This design was run with modified .lib files in place of the original ASAP7 PDK's. Gate delays, capacitances and power were changed (see the excerpt below), so these are not the results of the original ASAP7. The PDK's .lef, .gds and wire RC files are unchanged.

<file path="src/rtl/ps2_pkg.sv">
// Shared PS/2 receiver types: prefix bytes, frame bit positions, event record.
// Imported by the scan receiver and its event FIFO.
package ps2_pkg;

  localparam logic [7:0] PS2_EXT_PREFIX = 8'hE0;
  localparam logic [7:0] PS2_BRK_PREFIX = 8'hF0;

  localparam int START = 0;
  localparam int PAR   = 9;
  localparam int STOP  = 10;

  typedef struct packed {
    logic       brk;
    logic       ext;
    logic [7:0] code;
  } ps2_event_t;

endpackage

</file>
<file path="src/rtl/ps2_event_fifo.sv">
// First-word fall-through FIFO of ps2_event_t.
// Ports: push/din, pop, dout (head, zero when empty), full, empty, count.
module ps2_event_fifo
  import ps2_pkg::*;
#(
  parameter int DEPTH = 8
) (
  input  logic                     clk,
  input  logic                     rst,
  input  logic                     push,
  input  ps2_event_t               din,
  input  logic                     pop,
  output ps2_event_t               dout,
  output logic                     full,
  output logic                     empty,
  output logic [$clog2(DEPTH):0]   count
);

  localparam int AW = $clog2(DEPTH);

  ps2_event_t    mem [DEPTH];
  logic [AW-1:0] wptr;
  logic [AW-1:0] rptr;
  logic [AW:0]   cnt;
  logic          do_push;
  logic          do_pop;

  assign full    = (cnt == (AW+1)'(DEPTH));
  assign empty   = (cnt == '0);
  assign do_pop  = pop & ~empty;
  // A full FIFO still accepts a push when the head leaves this cycle.
  assign do_push = push & (~full | do_pop);
  assign count   = cnt;
  assign dout    = empty ? '0 : mem[rptr];

  always_ff @(posedge clk) begin
    if (do_push) mem[wptr] <= din;
  end

  always_ff @(posedge clk or negedge rst) begin
    if (!rst) begin
      wptr <= '0;
      rptr <= '0;
      cnt  <= '0;
    end else begin
      if (do_push) wptr <= wptr + 1'b1;
      if (do_pop)  rptr <= rptr + 1'b1;
      unique case ({do_push, do_pop})
        2'b10:   cnt <= cnt + 1'b1;
        2'b01:   cnt <= cnt - 1'b1;
        default: cnt <= cnt;
      endcase
    end
  end

endmodule

</file>
<file path="src/rtl/ps2_scan_rx.sv">
// PS/2 keyboard receiver: pin sync, 11-bit frame check, E0/F0 folding,
// idle timeout, buffered key events (valid/ready), sticky overflow, error pulses.
module ps2_scan_rx
  import ps2_pkg::*;
#(
  parameter int FIFO_DEPTH     = 8,
  parameter int TIMEOUT_CYCLES = 50000,
  parameter int SYNC_STAGES    = 2
) (
  input  logic                          clk,
  input  logic                          rst,
  input  logic                          ps2_clk,
  input  logic                          ps2_data,
  output logic                          ev_valid,
  input  logic                          ev_ready,
  output logic [7:0]                    ev_code,
  output logic                          ev_break,
  output logic                          ev_ext,
  output logic [$clog2(FIFO_DEPTH):0]   fifo_count,
  output logic                          overflow,
  input  logic                          ovf_clr,
  output logic                          err_parity,
  output logic                          err_frame
);

  localparam int TW = $clog2(TIMEOUT_CYCLES + 1);

  logic [SYNC_STAGES-1:0] clk_sync;
  logic [SYNC_STAGES-1:0] dat_sync;
  logic                   clk_s;
  logic                   dat_s;
  logic                   clk_prev;
  logic                   fall;

  logic [3:0]             bit_cnt;
  logic [10:0]            shreg;
  logic                   frame_done;
  logic                   ext_f;
  logic                   brk_f;
  logic [TW-1:0]          tmo_cnt;
  logic                   tmo_hit;

  logic                   start_ok;
  logic                   stop_ok;
  logic                   par_ok;
  logic                   good;
  logic [7:0]             rx_byte;
  logic                   is_ext;
  logic                   is_brk;

  logic                   push;
  ps2_event_t             push_ev;
  ps2_event_t             head;
  logic                   full;
  logic                   empty;
  logic                   pop;

  // Pins idle high; resetting the chain high avoids a false fall.
  always_ff @(posedge clk or negedge rst) begin
    if (!rst) begin
      clk_sync <= '1;
      dat_sync <= '1;
      clk_prev <= 1'b1;
    end else begin
      clk_sync <= {clk_sync[SYNC_STAGES-2:0], ps2_clk};
      dat_sync <= {dat_sync[SYNC_STAGES-2:0], ps2_data};
      clk_prev <= clk_s;
    end
  end

  assign clk_s = clk_sync[SYNC_STAGES-1];
  assign dat_s = dat_sync[SYNC_STAGES-1];
  assign fall  = clk_prev & ~clk_s;

  // Bits arrive LSB first, so after 11 shifts shreg[i] is frame bit i.
  assign start_ok = ~shreg[START];
  assign stop_ok  = shreg[STOP];
  assign par_ok   = ^shreg[PAR:1];
  assign rx_byte  = shreg[8:1];
  assign good     = frame_done & start_ok & stop_ok & par_ok;
  assign is_ext   = (rx_byte == PS2_EXT_PREFIX);
  assign is_brk   = (rx_byte == PS2_BRK_PREFIX);

  assign tmo_hit = (bit_cnt != 4'd0) & ~fall &
                   (tmo_cnt == TW'(TIMEOUT_CYCLES - 1));

  always_ff @(posedge clk or negedge rst) begin
    if (!rst) begin
      bit_cnt    <= '0;
      shreg      <= '0;
      frame_done <= 1'b0;
      tmo_cnt    <= '0;
      ext_f      <= 1'b0;
      brk_f      <= 1'b0;
      err_frame  <= 1'b0;
      err_parity <= 1'b0;
    end else begin
      frame_done <= fall & (bit_cnt == 4'(STOP));
      if (fall) begin
        shreg   <= {dat_s, shreg[10:1]};
        bit_cnt <= (bit_cnt == 4'(STOP)) ? 4'd0 : bit_cnt + 4'd1;
        tmo_cnt <= '0;
      end else if (tmo_hit) begin
        bit_cnt <= '0;
        tmo_cnt <= '0;
      end else if (bit_cnt != 4'd0) begin
        tmo_cnt <= tmo_cnt + 1'b1;
      end else begin
        tmo_cnt <= '0;
      end

      if (tmo_hit || (frame_done && !good)) begin
        ext_f <= 1'b0;
        brk_f <= 1'b0;
      end else if (good) begin
        unique case (1'b1)
          is_ext:  ext_f <= 1'b1;
          is_brk:  brk_f <= 1'b1;
          default: begin
            ext_f <= 1'b0;
            brk_f <= 1'b0;
          end
        endcase
      end

      err_frame  <= tmo_hit | (frame_done & ~(start_ok & stop_ok));
      err_parity <= frame_done & start_ok & stop_ok & ~par_ok;
    end
  end

  assign push         = good & ~is_ext & ~is_brk;
  assign push_ev.brk  = brk_f;
  assign push_ev.ext  = ext_f;
  assign push_ev.code = rx_byte;
  assign pop          = ev_valid & ev_ready;

  ps2_event_fifo #(
    .DEPTH (FIFO_DEPTH)
  ) u_fifo (
    .clk   (clk),
    .rst   (rst),
    .push  (push),
    .din   (push_ev),
    .pop   (pop),
    .dout  (head),
    .full  (full),
    .empty (empty),
    .count (fifo_count)
  );

  assign ev_valid = ~empty;
  assign ev_code  = head.code;
  assign ev_break = head.brk;
  assign ev_ext   = head.ext;

  // Set beats clear when both land in the same cycle.
  always_ff @(posedge clk or negedge rst) begin
    if (!rst) begin
      overflow <= 1'b0;
    end else if (push && full && !pop) begin
      overflow <= 1'b1;
    end else if (ovf_clr) begin
      overflow <= 1'b0;
    end
  end

endmodule

</file>
<file path="config.mk">
export PLATFORM = asap7
export DESIGN_NAME = ps2_scan_rx
export DESIGN_NICKNAME = d
export VERILOG_FILES = /design/src/rtl/ps2_pkg.sv /design/src/rtl/ps2_event_fifo.sv /design/src/rtl/ps2_scan_rx.sv
export SDC_FILE = /design/constraint.sdc
export NUM_CORES = 1
export LEC_CHECK = 0
export BUFFER_PORTS_ARGS = -buffer_cell BUFx4_ASAP7_75t_R
export CAP_MARGIN = 20
export CORE_MARGIN = 0.5
export CORE_UTILIZATION = 47
export CORNER = TC
export DETAILED_ROUTE_END_ITERATION = 10
export PLACE_DENSITY = 0.76
export SKIP_LAST_GASP = 1
export SLEW_MARGIN = 20
export SYNTH_ARGS = -nofsm -noshare
export SYNTH_HDL_FRONTEND = slang
export SYNTH_SLANG_ARGS = --single-unit
export TC_NLDM_LIB_FILES = /design/modified/asap7sc7p5t_AO_RVT_TT_nldm_211120.lib /design/modified/asap7sc7p5t_INVBUF_RVT_TT_nldm_220122.lib /design/modified/asap7sc7p5t_OA_RVT_TT_nldm_211120.lib /design/modified/asap7sc7p5t_SIMPLE_RVT_TT_nldm_211120.lib /design/modified/asap7sc7p5t_SEQ_RVT_TT_nldm_220123.lib
</file>
<file path="constraint.sdc">
# times in ps, capacitances in fF
create_clock -name clk -period 350 [get_ports clk]
set_input_delay 35 -clock clk [delete_from_list [all_inputs] [get_ports clk]]
set_output_delay 35 -clock clk [all_outputs]
set_load 2 [all_outputs]
</file>
<file path="asap7_excerpts/config.mk">
# Excerpt of asap7/config.mk
# The design's config.mk overrides what is set with ?=.
export DONT_USE_CELLS          = *x1p*_ASAP7* *xp*_ASAP7*
export DONT_USE_CELLS          += SDF* ICG*
export IO_PLACER_H             ?= M4
export IO_PLACER_V             ?= M5
export MIN_ROUTING_LAYER       ?= M2
export MIN_CLK_ROUTING_LAYER   ?= M4
export MAX_ROUTING_LAYER       ?= M7
</file>
<file path="asap7_excerpts/tech.lef">
# Excerpt of asap7/lef/asap7_tech_1x_201209.lef
LAYER M1
  TYPE ROUTING ;
  DIRECTION VERTICAL ;
  PITCH 0.036 ;
  WIDTH 0.018 ;
END M1
LAYER M2
  TYPE ROUTING ;
  DIRECTION HORIZONTAL ;
  WIDTH 0.018 ;
  PITCH 0.045 0.036 ;
END M2
LAYER M3
  TYPE ROUTING ;
  DIRECTION VERTICAL ;
  PITCH 0.036 ;
  WIDTH 0.018 ;
END M3
LAYER M4
  TYPE ROUTING ;
  DIRECTION HORIZONTAL ;
  PITCH 0.048 ;
  WIDTH 0.024 ;
END M4
LAYER M5
  TYPE ROUTING ;
  DIRECTION VERTICAL ;
  PITCH 0.048 ;
  WIDTH 0.024 ;
END M5
LAYER M6
  TYPE ROUTING ;
  DIRECTION HORIZONTAL ;
  PITCH 0.064 ;
  WIDTH 0.032 ;
END M6
LAYER M7
  TYPE ROUTING ;
  DIRECTION VERTICAL ;
  PITCH 0.064 ;
  WIDTH 0.032 ;
  TYPE ROUTING ;
  DIRECTION VERTICAL ;
END M7
# Excerpt of asap7/lef/asap7sc7p5t_28_R_1x_220121a.lef
SITE asap7sc7p5t
  CLASS CORE ;
  SIZE 0.054 BY 0.270 ;
END asap7sc7p5t
</file>
<file path="asap7_excerpts/setRC.tcl">
# Excerpt of asap7/setRC.tcl
# Resistance in kohm and capacitance in fF, per um of wire. Final timing uses extracted values instead.
set_layer_rc -layer M2 -resistance 4.62311E-02 -capacitance 1.84542E-01
set_layer_rc -layer M3 -resistance 3.63251E-02 -capacitance 1.53955E-01
set_layer_rc -layer M4 -resistance 2.03083E-02 -capacitance 1.89434E-01
set_layer_rc -layer M5 -resistance 1.93005E-02 -capacitance 1.71593E-01
set_layer_rc -layer M6 -resistance 1.18619E-02 -capacitance 1.76146E-01
set_layer_rc -layer M7 -resistance 1.25311E-02 -capacitance 1.47030E-01
set_wire_rc -signal -resistance 3.23151E-02 -capacitance 1.73323E-01
set_wire_rc -clock -resistance 5.13971E-02 -capacitance 1.44549E-01
</file>
<file path="asap7_excerpts/modified/cells.lib">
/* modified .lib (not the original values) */
/* An excerpt, not the whole library; the values are the modified ones that the flow read. Cells:
   for some kinds of gate, the type with the most total area after synthesis (run 1). Some cells of
   the worst setup path after layout (run 1) are included. Some of that path's arcs have their delay
   table, with only the index points near the path's slews and loads. Where several tables fit an
   arc's edges, the slowest sets its delay; tables that set no delay on this path are left out. The
   other tables are samples, cut to their first index points. Units and nominal conditions, the same
   in each file, are given once. Other cells, attributes and tables are omitted. */
/* /design/modified/asap7sc7p5t_AO_RVT_TT_nldm_211120.lib (modified) */
library (asap7sc7p5t_AO_RVT_TT_nldm_211120) {
  delay_model : table_lookup;
  capacitive_load_unit (1,ff);
  leakage_power_unit : "1pW";
  time_unit : "1ps";
  voltage_unit : "1V";
  nom_voltage : 0.7;
  lu_table_template (delay_template_7x7_x1) {
    variable_1 : input_net_transition;
    variable_2 : total_output_net_capacitance;
  }
  power_lut_template (power_template_7x7_x1) {
    variable_1 : input_transition_time;
    variable_2 : total_output_net_capacitance;
  }
  cell (AOI21x1_ASAP7_75t_R) {
    area : 0.11664;
    leakage_power () {
      value : 104.106;
    }
    pin (Y) {
      direction : output;
      function : "(!A1 * !B) + (!A2 * !B)";
      max_capacitance : 23.04;
      timing () {
        related_pin : "A1";
        timing_sense : negative_unate;
        timing_type : combinational;
        cell_rise (delay_template_7x7_x1) {
          index_1 ("5, 10");
          index_2 ("0.36, 0.72");
          values ( \
            "5.34559, 6.34529", \
            "6.16155, 7.15176" \
          );
        }
      }
      internal_power () {
        related_pin : "B";
        when : "(!A1 * !A2)";
        rise_power (power_template_7x7_x1) {
          index_1 ("5, 10, 20");
          index_2 ("0.36, 0.72, 1.44");
          values ( \
            "0.281559, 0.28594, 0.291286", \
            "0.275182, 0.280631, 0.285561", \
            "0.274892, 0.274824, 0.276534" \
          );
        }
      }
    }
    pin (A1) {
      direction : input;
      capacitance : 1.02352;
    }
    pin (A2) {
      direction : input;
      capacitance : 0.886226;
    }
    pin (B) {
      direction : input;
      capacitance : 1.04362;
    }
  }
}
/* /design/modified/asap7sc7p5t_INVBUF_RVT_TT_nldm_220122.lib (modified) */
library (asap7sc7p5t_INVBUF_RVT_TT_nldm_211120) {
  lu_table_template (delay_template_7x7_x1) {
    variable_1 : input_net_transition;
    variable_2 : total_output_net_capacitance;
  }
  cell (BUFx12f_ASAP7_75t_R) {
    area : 0.26244;
    pin (Y) {
      direction : output;
      function : "A";
      max_capacitance : 368.64;
      timing () {
        related_pin : "A";
        timing_sense : positive_unate;
        timing_type : combinational;
        cell_rise (delay_template_7x7_x1) {
          index_1 ("20, 40, 80");
          index_2 ("11.52, 23.04");
          values ( \
            "26.8658, 32.1813", \
            "32.6888, 38.1119", \
            "40.714, 46.178" \
          );
        }
      }
    }
    pin (A) {
      direction : input;
      capacitance : 2.10859;
    }
  }
  cell (BUFx2_ASAP7_75t_R) {
    area : 0.0729;
    leakage_power () {
      value : 75.0343;
    }
    pin (Y) {
      direction : output;
      function : "A";
      max_capacitance : 92.16;
    }
    pin (A) {
      direction : input;
      capacitance : 0.480851;
    }
  }
  cell (BUFx4_ASAP7_75t_R) {
    area : 0.10206;
    pin (Y) {
      direction : output;
      function : "A";
      max_capacitance : 184.32;
      timing () {
        related_pin : "A";
        timing_sense : positive_unate;
        timing_type : combinational;
        cell_fall (delay_template_7x7_x1) {
          index_1 ("10, 20");
          index_2 ("2.88, 5.76");
          values ( \
            "32.915, 37.1928", \
            "37.1375, 41.43" \
          );
        }
      }
    }
    pin (A) {
      direction : input;
      capacitance : 0.484876;
    }
  }
  cell (INVx1_ASAP7_75t_R) {
    area : 0.04374;
    leakage_power () {
      value : 28.1373;
    }
    pin (Y) {
      direction : output;
      function : "!A";
      max_capacitance : 46.08;
      timing () {
        related_pin : "A";
        timing_sense : negative_unate;
        timing_type : combinational;
        cell_rise (delay_template_7x7_x1) {
          index_1 ("5, 10, 20");
          index_2 ("0.72, 1.44");
          values ( \
            "6.90715, 9.84125", \
            "8.69936, 11.6159", \
            "11.5932, 15.2686" \
          );
        }
      }
    }
    pin (A) {
      direction : input;
      capacitance : 0.60133;
    }
  }
}
/* /design/modified/asap7sc7p5t_OA_RVT_TT_nldm_211120.lib (modified) */
library (asap7sc7p5t_OA_RVT_TT_nldm_211120) {
  lu_table_template (delay_template_7x7_x1) {
    variable_1 : input_net_transition;
    variable_2 : total_output_net_capacitance;
  }
  cell (OA211x2_ASAP7_75t_R) {
    area : 0.11664;
    leakage_power () {
      value : 106.159;
    }
    pin (Y) {
      direction : output;
      function : "(A1 * B * C) + (A2 * B * C)";
      max_capacitance : 92.16;
      timing () {
        related_pin : "B";
        timing_sense : positive_unate;
        timing_type : combinational;
        when : "(A1 * A2 * C)";
        cell_fall (delay_template_7x7_x1) {
          index_1 ("5, 10, 20, 40");
          index_2 ("1.44, 2.88");
          values ( \
            "36.1427, 40.2721", \
            "37.9405, 42.1044", \
            "41.3399, 45.4838", \
            "49.1596, 53.2487" \
          );
        }
      }
    }
    pin (A1) {
      direction : input;
      capacitance : 0.453926;
    }
    pin (A2) {
      direction : input;
      capacitance : 0.480724;
    }
    pin (B) {
      direction : input;
      capacitance : 0.366245;
    }
    pin (C) {
      direction : input;
      capacitance : 0.376142;
    }
  }
}
/* /design/modified/asap7sc7p5t_SIMPLE_RVT_TT_nldm_211120.lib (modified) */
library (asap7sc7p5t_SIMPLE_RVT_TT_nldm_211120) {
  lu_table_template (delay_template_7x7_x1) {
    variable_1 : input_net_transition;
    variable_2 : total_output_net_capacitance;
  }
  power_lut_template (power_template_7x7_x1) {
    variable_1 : input_transition_time;
    variable_2 : total_output_net_capacitance;
  }
  cell (AND5x1_ASAP7_75t_R) {
    area : 0.11664;
    leakage_power () {
      value : 70.7428;
    }
    pin (Y) {
      direction : output;
      function : "(A * B * C * D * E)";
      max_capacitance : 368.64;
      timing () {
        related_pin : "A";
        timing_sense : positive_unate;
        timing_type : combinational;
        cell_rise (delay_template_7x7_x1) {
          index_1 ("5, 10, 20");
          index_2 ("5.76, 11.52");
          values ( \
            "51.2095, 73.0945", \
            "52.2417, 74.1137", \
            "54.3879, 76.2908" \
          );
        }
      }
      internal_power () {
        related_pin : "E";
        rise_power (power_template_7x7_x1) {
          index_1 ("5, 10");
          index_2 ("5.76, 11.52, 23.04");
          values ( \
            "0.113326, 0.116062, 0.117514", \
            "0.111626, 0.114382, 0.115963" \
          );
        }
      }
    }
    pin (A) {
      direction : input;
      capacitance : 0.515454;
    }
    pin (B) {
      direction : input;
      capacitance : 0.467662;
    }
    pin (C) {
      direction : input;
      capacitance : 0.466734;
    }
    pin (D) {
      direction : input;
      capacitance : 0.468173;
    }
    pin (E) {
      direction : input;
      capacitance : 0.505024;
    }
  }
  cell (FAx1_ASAP7_75t_R) {
    area : 0.20412;
    leakage_power () {
      value : 133.679;
    }
    pin (CON) {
      direction : output;
      function : "(!A * !B) + (!A * !CI) + (!B * !CI)";
      max_capacitance : 46.08;
      timing () {
        related_pin : "A";
        timing_sense : negative_unate;
        timing_type : combinational;
        cell_rise (delay_template_7x7_x1) {
          index_1 ("5, 10");
          index_2 ("0.72, 1.44");
          values ( \
            "13.4062, 17.3389", \
            "14.5229, 18.4931" \
          );
        }
      }
    }
    pin (SN) {
      direction : output;
      function : "(A * B * !CI) + (A * !B * CI) + (!A * B * CI) + (!A * !B * !CI)";
      max_capacitance : 46.08;
    }
    pin (A) {
      direction : input;
      capacitance : 1.69907;
    }
    pin (B) {
      direction : input;
      capacitance : 1.85694;
    }
    pin (CI) {
      direction : input;
      capacitance : 1.38985;
    }
  }
  cell (NAND2x1_ASAP7_75t_R) {
    area : 0.08748;
    leakage_power () {
      value : 57.4784;
    }
    pin (Y) {
      direction : output;
      function : "(!A) + (!B)";
      max_capacitance : 46.08;
      timing () {
        related_pin : "B";
        timing_sense : negative_unate;
        timing_type : combinational;
        cell_fall (delay_template_7x7_x1) {
          index_1 ("10, 20, 40, 80");
          index_2 ("0.72, 1.44");
          values ( \
            "5.21199, 6.57568", \
            "6.53811, 8.38963", \
            "8.25837, 10.8155", \
            "10.2279, 13.6883" \
          );
        }
      }
    }
    pin (A) {
      direction : input;
      capacitance : 1.24763;
    }
    pin (B) {
      direction : input;
      capacitance : 1.24782;
    }
  }
  cell (NOR2x1_ASAP7_75t_R) {
    area : 0.08748;
    leakage_power () {
      value : 78.7803;
    }
    pin (Y) {
      direction : output;
      function : "(!A * !B)";
      max_capacitance : 46.08;
      timing () {
        related_pin : "A";
        timing_sense : negative_unate;
        timing_type : combinational;
        cell_rise (delay_template_7x7_x1) {
          index_1 ("5, 10");
          index_2 ("0.72, 1.44, 2.88");
          values ( \
            "9.30614, 12.1194, 17.6615", \
            "10.8138, 13.6492, 19.2202" \
          );
        }
      }
    }
    pin (A) {
      direction : input;
      capacitance : 1.16158;
    }
    pin (B) {
      direction : input;
      capacitance : 1.17993;
    }
  }
  cell (OR3x1_ASAP7_75t_R) {
    area : 0.08748;
    leakage_power () {
      value : 49.3933;
    }
    pin (Y) {
      direction : output;
      function : "(A) + (B) + (C)";
      max_capacitance : 46.08;
      timing () {
        related_pin : "C";
        timing_sense : positive_unate;
        timing_type : combinational;
        cell_fall (delay_template_7x7_x1) {
          index_1 ("10, 20, 40");
          index_2 ("0.72, 1.44");
          values ( \
            "26.1666, 29.4037", \
            "28.0463, 31.2789", \
            "31.3654, 34.6298" \
          );
        }
      }
    }
    pin (A) {
      direction : input;
      capacitance : 0.561934;
    }
    pin (B) {
      direction : input;
      capacitance : 0.525409;
    }
    pin (C) {
      direction : input;
      capacitance : 0.525681;
    }
  }
  cell (TIEHIx1_ASAP7_75t_R) {
    area : 0.04374;
    leakage_power () {
      value : 0.797918;
    }
    pin (H) {
      direction : output;
      function : "1";
    }
  }
  cell (XNOR2x2_ASAP7_75t_R) {
    area : 0.16038;
    leakage_power () {
      value : 172.672;
    }
    pin (Y) {
      direction : output;
      function : "(A * B) + (!A * !B)";
      max_capacitance : 92.16;
      timing () {
        related_pin : "A";
        timing_sense : positive_unate;
        timing_type : combinational;
        when : "B";
        cell_rise (delay_template_7x7_x1) {
          index_1 ("5, 10");
          index_2 ("1.44, 2.88, 5.76");
          values ( \
            "14.9705, 17.4971, 21.8358", \
            "15.7599, 18.286, 22.6257" \
          );
        }
      }
    }
    pin (A) {
      direction : input;
      capacitance : 1.22555;
    }
    pin (B) {
      direction : input;
      capacitance : 1.18484;
    }
  }
}
/* /design/modified/asap7sc7p5t_SEQ_RVT_TT_nldm_220123.lib (modified) */
library (asap7sc7p5t_SEQ_RVT_TT_nldm_220123) {
  lu_table_template (delay_template_7x7) {
    variable_1 : input_net_transition;
    variable_2 : total_output_net_capacitance;
  }
  power_lut_template (passive_power_template_7x1) {
    variable_1 : input_transition_time;
  }
  cell (DFFASRHQNx1_ASAP7_75t_R) {
    area : 0.37908;
    pin (QN) {
      direction : output;
      function : "IQN";
      max_capacitance : 46.08;
      timing () {
        related_pin : "CLK";
        timing_sense : non_unate;
        timing_type : rising_edge;
        cell_rise (delay_template_7x7) {
          index_1 ("5, 10, 20, 40");
          index_2 ("0.72, 1.44");
          values ( \
            "53.8503, 59.2962", \
            "55.6612, 61.1054", \
            "59.1844, 64.6467", \
            "65.0425, 70.4881" \
          );
        }
      }
    }
    pin (CLK) {
      direction : input;
      capacitance : 0.45827;
    }
    pin (D) {
      direction : input;
      capacitance : 0.556062;
    }
    pin (RESETN) {
      direction : input;
      capacitance : 0.732392;
    }
    pin (SETN) {
      direction : input;
      capacitance : 1.06866;
    }
    ff (IQN,IQNN) {
      clear : "!SETN";
      clocked_on : "CLK";
      next_state : "!D";
      preset : "!RESETN";
    }
  }
  cell (DFFHQNx1_ASAP7_75t_R) {
    area : 0.2916;
    leakage_power () {
      value : 165.411;
    }
    pin (QN) {
      direction : output;
      function : "IQN";
      max_capacitance : 46.08;
    }
    pin (CLK) {
      direction : input;
      capacitance : 0.469989;
      internal_power () {
        when : "(!D * !QN)";
        fall_power (passive_power_template_7x1) {
          index_1 ("5, 10, 20");
          values ( \
            "0.998476, 0.992505, 0.98224" \
          );
        }
      }
    }
    pin (D) {
      direction : input;
      capacitance : 0.553234;
    }
    ff (IQN,IQNN) {
      clocked_on : "CLK";
      next_state : "!D";
    }
  }
}
</file>
The following results are with the modified .lib, not the original.
# After elaboration in Yosys (flattened, before gate mapping)

Memory sizes are Yosys's and may differ from the RTL's.
Cells that the tools add are included.

Register bits after elaboration: 52
Bits in latches: 0
RAM bits: 80
Bits in read-only memories: 0
Input bits: 6
Word-level logic and storage cells: 90
Memories: 1

$add $sub $neg: 6
$mul: 0
Divide/modulo/power cells: 0
Magnitude comparators: 0
Equal/unequal tests: 9
Shifts and indexed selects: 0
Mux-type cells: 18
Bitwise logic cells: 26
Reductions and logical operators: 15

Memories:

| memory     | depth | bits a word | rd ports | clocked after Yosys merged registers in | write ports | RTL line             | text |
|---|---|---|---|---|---|---|---|
| u_fifo.mem | 8     | 10          | 1        | 0                                       | 1           | ps2_event_fifo.sv:21 | `ps2_event_t mem [DEPTH];` |

Operators with widths:

| cell                                                   | number |
|---|---|
| 2-to-1 mux 16 bit                                      | 3 |
| adder 16 x 1 -> 16 bit (second input constant)         | 1 |
| == test 16 bit (second input constant)                 | 1 |
| == test 8 bit (second input constant)                  | 2 |
| AND 1 bit                                              | 15 |
| 2-to-1 mux 4 bit                                       | 3 |
| 2-to-1 mux 10 bit                                      | 1 |
| NOT 1 bit                                              | 9 |
| parity 9 bit                                           | 1 |
| adder 4 x 1 -> 4 bit (second input constant)           | 2 |
| == test 4 bit (second input constant)                  | 2 |
| 2-to-1 mux 1 bit                                       | 8 |
| one-hot mux 4 bit (2 select lines)                     | 1 |
| nonzero test 2 bit                                     | 4 |
| adder 3 x 1 -> 3 bit (second input constant)           | 2 |
| zero test 4 bit                                        | 1 |
| inequality test 2 x 1 -> 1 bit (second input constant) | 2 |
| one-hot mux 1 bit (2 select lines)                     | 2 |
| AND reduction 2 bit                                    | 2 |
| nonzero test 4 bit                                     | 1 |
| subtractor 4 x 1 -> 4 bit (second input constant)      | 1 |
| logical AND 1 bit                                      | 3 |
| == test 2 x 1 -> 1 bit (second input constant)         | 1 |
| == test 2 bit (second input constant)                  | 1 |
| 3 further kinds                                        | 5 |

# Longest topological paths before layout

Gate-level depths: netlist (run 1).

Depth after elaboration: 9
Mapped depth: 14
Gate-level depth less buffers: 11

# Cells and area by module

From an unflattened synthesis (run 1), not the netlist that was laid out.

Cells, all modules: 775
Area total of the unflattened synthesis: 98.371 µm²

Modules (own cells, without submodules):

| module         | times used | cells each | area an instance (µm²) |
|---|---|---|---|
| ps2_event_fifo | 1          | 570        | 67.520 |
| ps2_scan_rx    | 1          | 205        | 30.851 |

# Worst setup path before layout (run 1)

OpenSTA, ideal clock, no wires.

Path type: register -> register
Start point: register shreg[4]
End point: register u_fifo.cnt[1], in the netlist u_fifo.count[1]
Setup time: 22.3 ps
Arrival: 374.2 ps
Required time: 327.7 ps
Slack: -46.5 ps
Cell stages (with the launch flop): 13
Path buffers: 2
Period minus slack after synthesis: 396.5 ps
Path through: DFFASRHQNx1 BUFx3 INVx1 OR4x1 OR4x1 AND2x2 BUFx2 NAND2x1 AND2x2 FAx1 INVx1 OR5x1 AND4x1

Word-level cells in the longest chain between the ends: 7
Elaborated cells on any way between the ends: 13
Classes of those cells: eq/ne: 4; mux: 1; bitwise: 6; reduce/logical: 2

RTL lines:

| what                                                                     | RTL line                              | text |
|---|---|---|
| start: declaration                                                       | ps2_scan_rx.sv:36                     | `logic [10:0] shreg;` |
| start signal: assignment                                                 | ps2_scan_rx.sv:100                    | `shreg <= {dat_s, shreg[10:1]};` |
| parity 9 bit or == test 8 bit (tied branches)                            | ps2_scan_rx.sv:78, ps2_scan_rx.sv:81  |  |
| AND 1 bit or NOT 1 bit (tied branches)                                   | ps2_scan_rx.sv:80, ps2_scan_rx.sv:131 |  |
| AND 1 bit                                                                | ps2_scan_rx.sv:131                    | `assign push = good & ~is_ext & ~is_brk;` |
| AND 1 bit (*)                                                            | ps2_scan_rx.sv:131                    |  |
| AND 1 bit (*)                                                            | ps2_event_fifo.sv:32                  | `assign do_push = push & (~full \| do_pop);` |
| == test 2 x 1 -> 1 bit or == test 2 bit (tied branches)                  | ps2_event_fifo.sv:48                  | `unique case ({do_push, do_pop})` |
| one-hot mux 4 bit (2 select lines) or nonzero test 2 bit (tied branches) | -                                     |  |
| end signal: assignment                                                   | ps2_event_fifo.sv:49                  | `2'b10: cnt <= cnt + 1'b1;` |
| end signal: assignment                                                   | ps2_event_fifo.sv:50                  | `2'b01: cnt <= cnt - 1'b1;` |
| end signal: assignment                                                   | ps2_event_fifo.sv:51                  | `default: cnt <= cnt;` |
| end: declaration                                                         | ps2_event_fifo.sv:24                  | `logic [AW:0] cnt;` |

Mark *: on every way between the ends. The rest lies on a longest branch, timed or not.
A chain may end at the register's enable or synchronous reset.

# Final worst setup path (run 1)

Start point: register u_fifo.rptr[0]
End point: output ev_code[5]

Word-level cells in the longest chain between the ends: 2

RTL lines:

| what                     | RTL line             | text |
|---|---|---|
| start: declaration       | ps2_event_fifo.sv:23 | `logic [AW-1:0] rptr;` |
| start signal: assignment | ps2_event_fifo.sv:47 | `if (do_pop) rptr <= rptr + 1'b1;` |
| memory read (8 x 10 bit) | -                    |  |
| 2-to-1 mux 10 bit        | ps2_event_fifo.sv:34 | `assign dout = empty ? '0 : mem[rptr];` |
| end: declaration         | ps2_scan_rx.sv:16    | `output logic [7:0] ev_code,` |

Every way passes these cells.

# Use of the excerpt's cells after synthesis (run 1)

Cells by type:

| cell                          | number | area (µm²) |
|---|---|---|
| DFFHQNx1                      | 80     | 23.328 |
| DFFASRHQNx1                   | 52     | 19.712 |
| AND5x1                        | 73     | 8.515 |
| AOI21x1                       | 73     | 8.515 |
| BUFx2                         | 79     | 5.759 |
| OA211x2                       | 40     | 4.666 |
| NAND2x1                       | 52     | 4.549 |
| INVx1                         | 80     | 3.499 |
| OR3x1                         | 29     | 2.537 |
| XNOR2x2                       | 12     | 1.925 |
| NOR2x1                        | 18     | 1.575 |
| FAx1                          | 1      | 0.204 |
| TIEHIx1                       | 1      | 0.044 |
| types not in the excerpt (18) | 164    | 17.175 |
| all cells                     | 754    | 102.002 |

# Worst setup path after layout (run 1), arc by arc

Extracted parasitics: loads include the wires, and delays are computed at the effective capacitance, not at the whole load.

Path type: register -> output
Launch clock arrival: 96.6 ps

Arc by arc:

| cell        | pins      | transitions  | wire delay to the input (ps) | input transition (ps) | fanout | load capacitance (fF) | arc delay (ps) |
|---|---|---|---|---|---|---|---|
| DFFASRHQNx1 | CLK -> QN | rise -> rise | 0.0                          | 17.9                  | 1      | 1.14                  | 61.6 |
| BUFx6f      | A -> Y    | rise -> rise | 0.1                          | 24.2                  | 6      | 11.25                 | 31.0 |
| BUFx12f     | A -> Y    | rise -> rise | 2.7                          | 27.6                  | 10     | 14.54                 | 29.1 |
| NAND2x1     | B -> Y    | rise -> fall | 3.5                          | 23.6                  | 1      | 0.52                  | 6.3 |
| OA211x2     | B -> Y    | fall -> fall | 0.1                          | 6.9                   | 1      | 1.54                  | 37.1 |
| OR3x1       | C -> Y    | fall -> fall | 0.3                          | 16.3                  | 1      | 1.14                  | 29.2 |
| OA211x2     | B -> Y    | fall -> fall | 0.2                          | 14.8                  | 1      | 1.02                  | 38.3 |
| BUFx4       | A -> Y    | fall -> fall | 0.2                          | 14.3                  | 1      | 2.13                  | 33.6 |

Arrival: 370.0 ps
Required time: 315.0 ps
Slack: -55.0 ps

The following results are with the modified .lib, not the original.
==> results of run 1 <==
cell usage in the layout, fill, tap and decap left out, types with 4 or more instances in the layout:
master | Yosys | layout
AND2x2 | 11 | 9
BUFx6f | 0 | 7
XOR2x2 | 6 | 6
AO21x1 | 31 | 31
DFFHQNx1 | 80 | 80
BUFx4 | 0 | 24
OR5x1 | 17 | 17
XNOR2x2 | 12 | 12
AND5x1 | 73 | 73
NOR2x1 | 18 | 18
TIEHIx1 | 1 | 52
AND4x1 | 7 | 7
NAND2x1 | 52 | 51
OR3x1 | 29 | 29
BUFx2 | 79 | 16
DFFASRHQNx1 | 52 | 52
OA211x2 | 40 | 40
AND3x1 | 23 | 22
OA21x2 | 26 | 26
AOI21x1 | 73 | 73
INVx1 | 80 | 78
OR2x2 | 4 | 4
OAI21x1 | 10 | 10
BUFx3 | 8 | 31
BUFx10 | 0 | 16
OR4x1 | 10 | 10
power by group:
part           switching, mW  leakage, nW  internal [mW]  total (mW)
sequential            0.0511         18.5          0.804       0.855
combinational          0.485         44.0          0.488       0.973
clock                  0.196         3.94          0.336       0.532
total                  0.732         66.4           1.63        2.36
routing by layer:
| metal | global-route usage, % | up-vias | part of all wire, % |
|---|---|---|---|
| M1 | - | 2775 | - |
| M2 | 25.5 | 4052 | 37 |
| M3 | 19.9 | 521 | 49 |
| M4 | 2.67 | 51 | 12 |
| M5 | 2.05 | 2 | 1.7 |
| M6 | 0 | 2 | 0 |
| M7 | 0 | - | 0.049 |
what timing repair did:
action | 4_1_cts | 5_1_grt
setup buffers | 2 | 1
hold endpoints to repair | 57 | 0
hold buffers | 16 | 0
setup endpoints to repair | 10 | 12
resized for setup | 14 | 2
gates cloned | 3 | 0
layout make-up:
cell class / count / area share [%]
multi-input cells: 454 / 42.7
flip-flops and latches: 132 / 37.4
repair buffers: 81 / 7.34
clock buffers: 19 / 3.33
inverters: 80 / 3.08
well taps: 108 / 2.74
tie cells: 52 / 1.98
clock inverters: 13 / 1.39
flip-flops by register name, summed over array words and instances, names as in the netlist, 2 cells and up:
signal,cells
bit_cnt,4
clk_sync,2
dat_sync,2
shreg,11
tmo_cnt,16
u_fifo.count,4
u_fifo.mem,80
u_fifo.rptr,3
u_fifo.wptr,3
final timing paths:
| path | startpoint | endpoint | cells after the start |
|---|---|---|---|
| min | ps2_clk | clk_sync[0]$_DFF_PN1_ | 4 |
| min in group asynchronous | rst | dat_sync[1]$_DFF_PN1_ | 5 |
| max reg2reg | shreg[4]$_DFFE_PN0P_ | u_fifo.count[2]$_DFFE_PN0P_ | 11 |
| min reg2reg | dat_sync[0]$_DFF_PN1_ | dat_sync[1]$_DFF_PN1_ | 1 |
| max | u_fifo.rptr[0]$_DFFE_PN0P_ | ev_code[5] | 7 |
| max in group asynchronous | rst | u_fifo.wptr[2]$_DFFE_PN0P_ | 6 |
logic make-up after synthesis:
group	after synthesis	synth area share, %
adder cells (fa/ha/maj)	1	0.200
AO/OA/AOI/OAI	189	21.0
other	1	0.0429
flip-flops	132	42.2
AND/OR/NAND/NOR	245	23.8
XOR/XNOR	19	3.00
buffers and inverters	167	9.76
through the flow:
stage | std cells | hold slack [ps] | power [mW]
global placement | 883 | 49.1 | 1.78
CTS | 936 | 6.63 | 2.35
floorplan | 805 | 7.00 | 1.73
finish | 939 | 6.71 | 2.36
global route | 939 | 2.22 | 2.41
detailed placement | 883 | 49.6 | 1.78
worst register-to-register path, stage delays in order (launching register included):
cell	delay (ps)
DFFASRHQNx1	76
BUFx6f	36
XOR2x2	24
XNOR2x2	25
XNOR2x2	26
NAND2x2	9
AND2x4	18
FAx1	27
NOR2x1	26
NAND2x1	11
OA31x2	26
AO221x1	16
==> results.md, run 1 <==
- Status: finished, violations left
- Failing checks: setup timing
- Synthesized area: 102 µm²
- Routed wire per std cell: 2.17 µm
- Max VDD drop: 7.87 mV
- Core box area: 214 µm²
- CP Capture Type: output port
- Clk pin slew, worst setup/hold paths: 19 ps
- CTS tree: done
- Setup tns final: -518 ps
- Register area share after synthesis: 42.2%
- Final slew viol count: 0
- Row count: 54
- Deepest clock path buffer count: 2
- Setup crit start kind: flop
- Detailed placement HPWL: 1340 µm
- Cell taking the most area after synthesis: DFFHQNx1
- Crit Path Class: flop to output port
- Final period utilization: 116%
- # DRC: 0
- Die height: 15.7 µm
- Peak Freq: 2.47 GHz
- Synth Flop Type: DFFHQNx1
- Cell area after layout: 115 µm²
- Cell breakdown of the critical path: BUFx6f, BUFx12f, NAND2x1, OA211x2, OR3x1, OA211x2, BUFx4
- GPL Wtd Cong: 0.554
- Crit path arrival time: 370 ps
- Initial Util: 47.6%
- Power per cell area: 20,500 mW/mm²
- ANT cells: 0
- Total wire length: 2040 µm
- Worst Path Buf+Inv: 3
- MaxCap Viol Count: 0
- Largest net degree at the start of global routing: 48
- Worst min path class: primary input to flop
- Final core utilization: 53.7%
- H-tree levels: 4
- WP data required: 315 ps
- Total grt overflow: 0
- Synth unique cells: 31
- Area of the multi-input gates: 49.1 µm²
- Num CTS Buffers: 17
- DR iter-0 viols: 209
- Vias in the first global route: 6,333
- Layout area overhead: 12.8%
- Vias per cell: 7.88
- Leak: 66.4 nW
- Syn_area_per_cell: 0.135 µm²
- Synth async-reset ratio: 39.4%
- Reg area: 43.0 µm²
- Die width: 15.7 µm
- CTS Sinks: 132
- Post-synth top cells: DFFHQNx1 (80), INVx1 (80), BUFx2 (79), AND5x1 (73), AOI21x1 (73)
- Final setup fails: 10
- Wire length on M2: 749 µm
- R2r setup slk: 9 ps
- Crit-path leading delay family: buffers and inverters
- Share of layout cells above drive strength 1: 26.6%
- # IOs: 24
- Top cells by area, synth: DFFHQNx1 (23%), DFFASRHQNx1 (19%), AND5x1 (8.3%)
- CTS root buf: BUFx4
- Skew-Pair Late Insertion Delay: 101 ps
- Wire length on M3: 1010 µm
- Mapped Cells: 754
- M4 wire length: 245 µm
- DP Area: 107 µm²
- Port Buffers: 23
- Post-route setup slack: -55.0 ps
- Unrepaired setup endpoints after global routing: yes
- First drt pass iteration count: 4
- CP most frequent cell: OA211x2
- Crit path time final: 405 ps
- Fillers: 1,028
- Worst slew pin tran: 121 ps
- Synth Warn #: 1
- Worst-path maximum fanout: 10
- Global Route Usage Sum: 10.2%
- Die Area: 247 µm²
- ANT nets after route: 0
- Worst Skew: 9.48 ps
- Final hold violation count: 0
- Critical-path top delay cell: DFFASRHQNx1
- Max-slew headroom: 62.2%
- Final net count: 825
- First-pass GRT wire length: 3190 µm
- Dpl ws: 11.7 ps
- FF+latch count, synth: 132
- DR vias: 7,403
- Crit-path max cell delay: 62 ps
- Yosys top cell area share: 22.9%
Note: power is estimated with default switching activity, not from simulation.
==> inputs of run 2 (changes only) <==
- ABC_AREA: not set -> 1
- GPL_TIMING_DRIVEN: not set -> 0
- MAX_ROUTING_LAYER: not set -> M5
The following results are with the modified .lib, not the original.
==> run 2 against run 1 <==
  * The flow still finishes with violations (setup timing)
  * Non-clock buffer count increased by 14
  * Total power increased by 0.48%
  * Register-to-register slack improved by 4 ps
  * Synthesized cell count decreased by 1.5%
==> results.md, run 2 <==
- Top-count cell post-synth: INVx1
- Final period utilization: 105% (-11 points)
- Final setup fails: 10 (unchanged)
- CP Capture Type: output port
- Post-route setup slack: -16.5 ps (+38.4 ps)
- First-pass GRT wire length: 3060 µm (-4.1%)
- Worst min path class: primary input to flop
- Top flop regs: u_fifo.mem (80), tmo_cnt (16), shreg (11)
- Die width: 15.6 µm (-0.72%)
- Peak Freq: 2.73 GHz (+10%)
- First drt pass iteration count: 3 (-1)
- Cell breakdown of the critical path: INVx2, BUFx6f, AO21x1, AO21x1, OA21x2, OA21x2, AOI221x1, BUFx6f
- Total grt overflow: 0 (unchanged)
- Die height: 15.6 µm (-0.72%)
- Worst hold slack: 10.3 ps (+3.55 ps)
- Routed wire per std cell: 1.94 µm (-11%)
- Fillers: 1,069 (+4.0%)
- Hold path depth: 4 (unchanged)
- Synth Warn #: 1 (unchanged)
- Initial Util: 48.3% (+0.69 points)
- Highest routed metal layer: M5
- Register area share after synthesis: 42.9% (+0.66 points)
- Vias per cell: 6.79 (-14%)
- Placed insts: 923 (+4.5%)
- Core box area: 208 µm² (-2.9%)
- Worst slew pin tran: 99.5 ps (-21.6 ps)
- Final net count: 868 (+5.2%)
- Share of layout cells above drive strength 1: 25.1% (-1.5 points)
- Status: finished, violations left
- WP data required: 315 ps (about the same)
- Synth async-reset ratio: 39.4% (unchanged)
- Port Buffers: 23 (unchanged)
- Worst Skew: 6.28 ps (-3.20 ps)
- Commonest cells after routing, fill and taps aside: INVx1 (106), AO21x1 (104), AOI21x1 (92), DFFHQNx1 (80), NAND2x1 (54)
- FF+latch count, synth: 132 (unchanged)
- Num CTS Buffers: 17 (unchanged)
- M4 wire length: 153 µm (-38%)
- Flip-flop count of the largest register after layout: 80 (unchanged)
- Max-slew headroom: 68.9% (+6.7 points)
- Synth Flop Type: DFFHQNx1
- CTS Sinks: 132 (unchanged)
- CP startpoint: u_fifo.rptr[1]$_DFFE_PN0P_
- Worst-path maximum fanout: 8 (-2)
- Clk pin slew, worst setup/hold paths: 18 ps (about the same)
- H-tree levels: 4 (unchanged)
- Power per cell area: 20,400 mW/mm² (-0.70%)
- Crit path arrival time: 332 ps (-38 ps)
- ANT cells: 0 (unchanged)
- Crit-path max cell delay: 68 ps (+6 ps)
- Global Route Usage Sum: 12.9% (+2.7 points)
- Setup crit start kind: flop
- Crit Path Class: flop to output port
- Final core utilization: 56.0% (+2.3 points)
- Skew-Pair Late Insertion Delay: 97 ps (-4 ps)
- Die Area: 244 µm² (-1.4%)
- Cell taking the most area after synthesis: DFFHQNx1
- Syn_area_per_cell: 0.135 µm² (about the same)
- Detailed placement HPWL: 1310 µm (-2.0%)
- Unrepaired setup endpoints after global routing: yes
- Final slew viol count: 0 (unchanged)
- Setup tns final: -107 ps (+411 ps)
- # IOs: 24 (unchanged)
- Final hold violation count: 0 (unchanged)
- Area of the multi-input gates: 47.9 µm² (-2.5%)
- CTS root buf: BUFx4
- Dpl ws: 16.3 ps (+4.61 ps)
- Critical-path top delay cell: DFFASRHQNx1
- Total wire length: 1900 µm (-6.6%)
- DR iter-0 viols: 164 (-22%)
- Worst reg2reg startpoint: shreg[4]$_DFFE_PN0P_
- Post-synth top cells: INVx1 (111), AO21x1 (104), AOI21x1 (92), DFFHQNx1 (80), NAND2x1 (55)
- Mapped Cells: 743 (-1.5%)
- Commonest non-fill, non-tap cell in the layout: INVx1
- ANT nets after route: 0 (unchanged)
- Crit path time final: 367 ps (-38.4 ps)
- Row count: 53 (-1.9%)
- DR vias: 6,651 (-10%)
- Largest net degree at the start of global routing: 48 (unchanged)
- Reg area: 43.0 µm² (unchanged)
- Layout area overhead: 15.9%
- Deepest clock path buffer count: 2 (unchanged)
- CTS tree: done
- Vias in the first global route: 6,108 (-3.6%)
- Final Instance Count excl. Fillers: 980 (+4.4%)
- Failing checks: setup timing
- Synthesized area: 100 µm² (-1.5%)
- Worst hold start: ps2_clk
- Wire length on M3: 991 µm (-1.5%)
- Synth unique cells: 36 (+16%)
- Max VDD drop: 6.19 mV (-21%)
- R2R cell count: 10 (-1)
- GPL Wtd Cong: 0.658 (+19%)
- Top reg by flops: u_fifo.mem
- # DRC: 0 (unchanged)
- MaxCap Viol Count: 0 (unchanged)
- Yosys top cell area share: 23.2% (+0.36 points)
- Leak: 67.7 nW (+2.0%)
- Top cells by area, synth: DFFHQNx1 (23%), DFFASRHQNx1 (20%), AOI21x1 (11%)
- Wire length on M2: 732 µm (-2.3%)
-- run 2: cell count changes after synthesis, sizes merged, moves of 13 or more --
cell	previous run	this run
AND3	24	4
AND5	73	0
AO21	31	104
AOI21	73	92
BUF	87	47
INV	80	116
NOR2	18	32
OA21	26	39
OA211	40	4
OAI21	10	35
OR3	29	15
OR5	17	0
-- run 2: repair_timing --
action                                  in CTS  in global routing
endpoints found under the hold margin       50                  1
cloned                                       3                  0
setup buffers                                7                  0
endpoints found under the setup margin      10                 10
hold buffers                                14                  1
-- run 2: logic make-up (layout without fill, tap and decap cells) --
| kind of cell | Yosys count | after routing | synth area share, % |
|---|---|---|---|
| buffers and inverters | 163 | 243 | 9.44 |
| adders and majority gates | 1 | 1 | 0.203 |
| other | 1 | 52 | 0.0435 |
| and+or+nand+nor | 135 | 135 | 12.8 |
| DFF | 132 | 132 | 42.9 |
| AOI/OAI and AO/OA | 290 | 290 | 31.3 |
| xor gates and xnor gates | 21 | 21 | 3.37 |
-- run 2: path summary, 6_finish.rpt --
check / to / slack [ps]
min: clk_sync[0]$_DFF_PN1_ / 10
max reg2reg: u_fifo.wptr[1]$_DFFE_PN0P_ / 12
min in group asynchronous: clk_sync[0]$_DFF_PN1_ / 28
max in group asynchronous: bit_cnt[1]$_DFFE_PN0P_ / 282
max: ev_code[4] / -17
min reg2reg: clk_sync[1]$_DFF_PN1_ / 44
-- run 2: layout make-up --
type	count	share of cell area, %
Sequential cell	132	37.0
Clock inverter	12	0.839
Buffer	47	4.23
Clock buffer	20	3.37
Timing Repair Buffer	48	4.22
Tie cell	52	1.95
Multi-Input combinational cell	447	41.2
Inverter	116	4.57
Tap cell	106	2.66
-- run 2: routing by layer --
metal | GRT usage, % | vias to the layer above
M1 | - | 2612
M2 | 23.1 | 3713
M3 | 20.6 | 291
M4 | 2.61 | 35
M5 | 1.89 | 0
M6 | - | 0
M7 | - | -
-- run 2: critical path: cells and delay by family (launching register included) --
kind,cells,cell delay (ps)
DFF,1,68
buffers and inverters,3,83
AOI/OAI and AO/OA,5,81
-- run 2: per-stage QoR --
| step | instance area, µm² | total power, mW |
|---|---|---|
| 2_1_floorplan | 103 | 1.57 |
| 3_3_place_gp | 108 | 1.75 |
| 3_5_place_dp | 108 | 1.75 |
| 4_1_cts | 116 | 2.37 |
| 5_1_grt | 116 | 2.42 |
| 6_report | 116 | 2.37 |
-- run 2: power breakdown --
group | internal (mW) | switching (mW)
sequential | 0.833 | 0.0321
clock | 0.335 | 0.187
combinational | 0.546 | 0.439
total | 1.71 | 0.658
==> inputs of run 3 (changes only) <==
- CORE_UTILIZATION: 47 -> 56
- PLACE_DENSITY: 0.76 -> 0.86
The following results are with the modified .lib, not the original.
==> run 3 against run 2 <==
  * The flow still finishes with violations (setup timing)
  * Core utilization rose by 10 points
  * Register-to-register slack better by 6 ps
  * First-iteration DRC count down 21%
  * Sequential share of layout area is 0.24 points lower
  * Highest routed layer unchanged
  * Wire length increased by 2.6%
  * Cell count down 0.31%
  * Non-clock buffer count rose by 5
  * Cell area up 0.65%
  * Largest power group unchanged
==> results.md, run 3 (synthesis gave the netlist of run 2 again) <==
- Status: finished, violations left
- Failing checks: setup timing
- Flip-flop count of the largest register after layout: 80 (unchanged)
- CP startpoint: u_fifo.rptr[0]$_DFFE_PN0P_
- CTS Sinks: 132 (unchanged)
- Initial Util: 56.9% (+8.6 points)
- Worst hold start: ps2_data
- Die Area: 207 µm² (-15%)
- Top flop regs: u_fifo.mem (80), tmo_cnt (16), shreg (11)
- Max VDD drop: 5.97 mV (-3.6%)
- Skew-Pair Late Insertion Delay: 98 ps (about the same)
- M4 wire length: 169 µm (+10%)
- Port Buffers: 23 (unchanged)
- Commonest non-fill, non-tap cell in the layout: INVx1
- Commonest cells after routing, fill and taps aside: INVx1 (105), AO21x1 (104), AOI21x1 (92), DFFHQNx1 (80), NAND2x1 (54)
- Crit path arrival time: 330 ps (about the same)
- Max-slew headroom: 73.6% (+4.7 points)
- Worst min path class: primary input to flop
- Layout area overhead: 16.6%
- Wire length on M2: 717 µm (-2.0%)
- Num CTS Buffers: 17 (unchanged)
- GPL Wtd Cong: 0.620 (-5.7%)
- # DRC: 0 (unchanged)
- Power per cell area: 20,600 mW/mm² (+1.2%)
- ANT nets after route: 0 (unchanged)
- Final slew viol count: 0 (unchanged)
- ANT cells: 0 (unchanged)
- First drt pass iteration count: 4 (+1)
- DR vias: 6,823 (+2.6%)
- # IOs: 24 (unchanged)
- Critical-path top delay cell: DFFASRHQNx1
- Worst slew pin tran: 84.5 ps (-15.0 ps)
- Final core utilization: 66.4% (+10 points)
- H-tree levels: 4 (unchanged)
- CP Capture Type: output port
- CTS tree: done
- Share of layout cells above drive strength 1: 25.6% (+0.54 points)
- First-pass GRT wire length: 3090 µm (+0.88%)
- Final net count: 873 (+0.58%)
- Worst-path maximum fanout: 6 (-2)
- Final setup fails: 10 (unchanged)
- WP data required: 315 ps (about the same)
- Cell area after layout: 117 µm² (+0.65%)
- Routed wire per std cell: 2.00 µm (+2.9%)
- Worst hold slack: 9.87 ps (-0.390 ps)
- Total grt overflow: 0 (unchanged)
- Vias per cell: 6.98 (+2.9%)
- Crit-path max cell delay: 64 ps (-4 ps)
- Setup crit start kind: flop
- Row count: 49 (-7.5%)
- Clk pin slew, worst setup/hold paths: 18 ps (about the same)
- CTS root buf: BUFx4
- Peak Freq: 2.74 GHz (+0.33%)
- Largest net degree at the start of global routing: 48 (unchanged)
- Die width: 14.4 µm (-7.8%)
- Detailed placement HPWL: 1290 µm (-1.1%)
- Final hold violation count: 0 (unchanged)
- Cell breakdown of the critical path: BUFx6f, BUFx3, AO21x1, AO21x1, OA21x2, OA21x2, AOI221x1, BUFx6f
- MaxCap Viol Count: 0 (unchanged)
- Global Route Usage Sum: 15.4% (+2.4 points)
- Core box area: 176 µm² (-15%)
- Leak: 68.6 nW (+1.3%)
- Placed insts: 915 (-0.87%)
- Unrepaired setup endpoints after global routing: yes
- DP Area: 108 µm² (-0.22%)
- Post-route setup slack: -15.4 ps (+1.20 ps)
- Final period utilization: 104% (-0.34 points)
- Crit path time final: 365 ps (-1.20 ps)
- Worst reg2reg startpoint: shreg[6]$_DFFE_PN0P_
- Top reg by flops: u_fifo.mem
- Total wire length: 1950 µm (+2.6%)
- Final Instance Count excl. Fillers: 977 (-0.31%)
- Die height: 14.4 µm (-7.8%)
- Worst Skew: 6.26 ps (-0.0204 ps)
- Wire length on M3: 1040 µm (+4.7%)
- Crit Path Class: flop to output port
- DR iter-0 viols: 129 (-21%)
- Vias in the first global route: 6,231 (+2.0%)
- Deepest clock path buffer count: 2 (unchanged)
[run 3: worst paths after layout]
path | endpoint | slack (ps) | cells after the start
worst max-delay path | ev_code[4] | -15 | 8
worst min-delay path | dat_sync[0]$_DFF_PN1_ | 10 | 4
worst max register to register | u_fifo.mem[0][3]$_DFFE_PP_ | 18 | 11
worst min register to register | clk_sync[1]$_DFF_PN1_ | 49 | 1
max in group asynchronous | shreg[7]$_DFFE_PN0P_ | 214 | 7
min in group asynchronous | u_fifo.wptr[2]$_DFFE_PN0P_ | 24 | 5
[run 3: what timing repair did]
| item | 4_1_cts | 5_1_grt |
|---|---|---|
| endpoints found under the hold margin | 53 | 1 |
| hold buffers | 14 | 1 |
| gates resized for setup | 58 | 4 |
| endpoints found under the setup margin | 10 | 10 |
| setup buffers | 7 | 3 |
| gates cloned | 3 | 0 |
[run 3: cell type report]
type                    instances  area [µm²]
repair buffers                 53        5.69
tie cells                      52        2.27
flip-flops and latches        132        43.0
well taps                      98        2.86
multi-input cells             447        47.9
clock buffers                  20        4.16
fillers                       787        59.3
clock inverters                12       0.919
inverters                     116        5.34
plain buffers                  47        4.96
[run 3: metal layers]
metal	GRT usage, %	share of wire [%]	vias to the layer above
M1	-	-	2622
M2	27.2	37	3788
M3	25.1	53	368
M4	2.92	8.7	45
M5	2.13	1.4	0
M6	-	0	0
M7	-	0	-
[run 3: metrics by stage]
step,setup TNS [ps],setup slack (ps),power [mW]
5_1_grt,-216,-26.7,2.46
3_5_place_dp,0,20.5,1.75
4_1_cts,-113,-15.7,2.39
6_report,-116,-15.4,2.42
3_3_place_gp,0,23.4,1.74
2_1_floorplan,0,50.2,1.57
[run 3: worst max-delay path, delay by kind of cell, from the launching register on]
kind | cells | cell delay [ps]
compound gates | 5 | 83
buf+inv | 3 | 84
flops | 1 | 64
[run 3: where the power goes]
part           switching (mW)  internal, mW
clock network           0.187         0.356
logic                   0.447         0.561
registers              0.0337         0.833
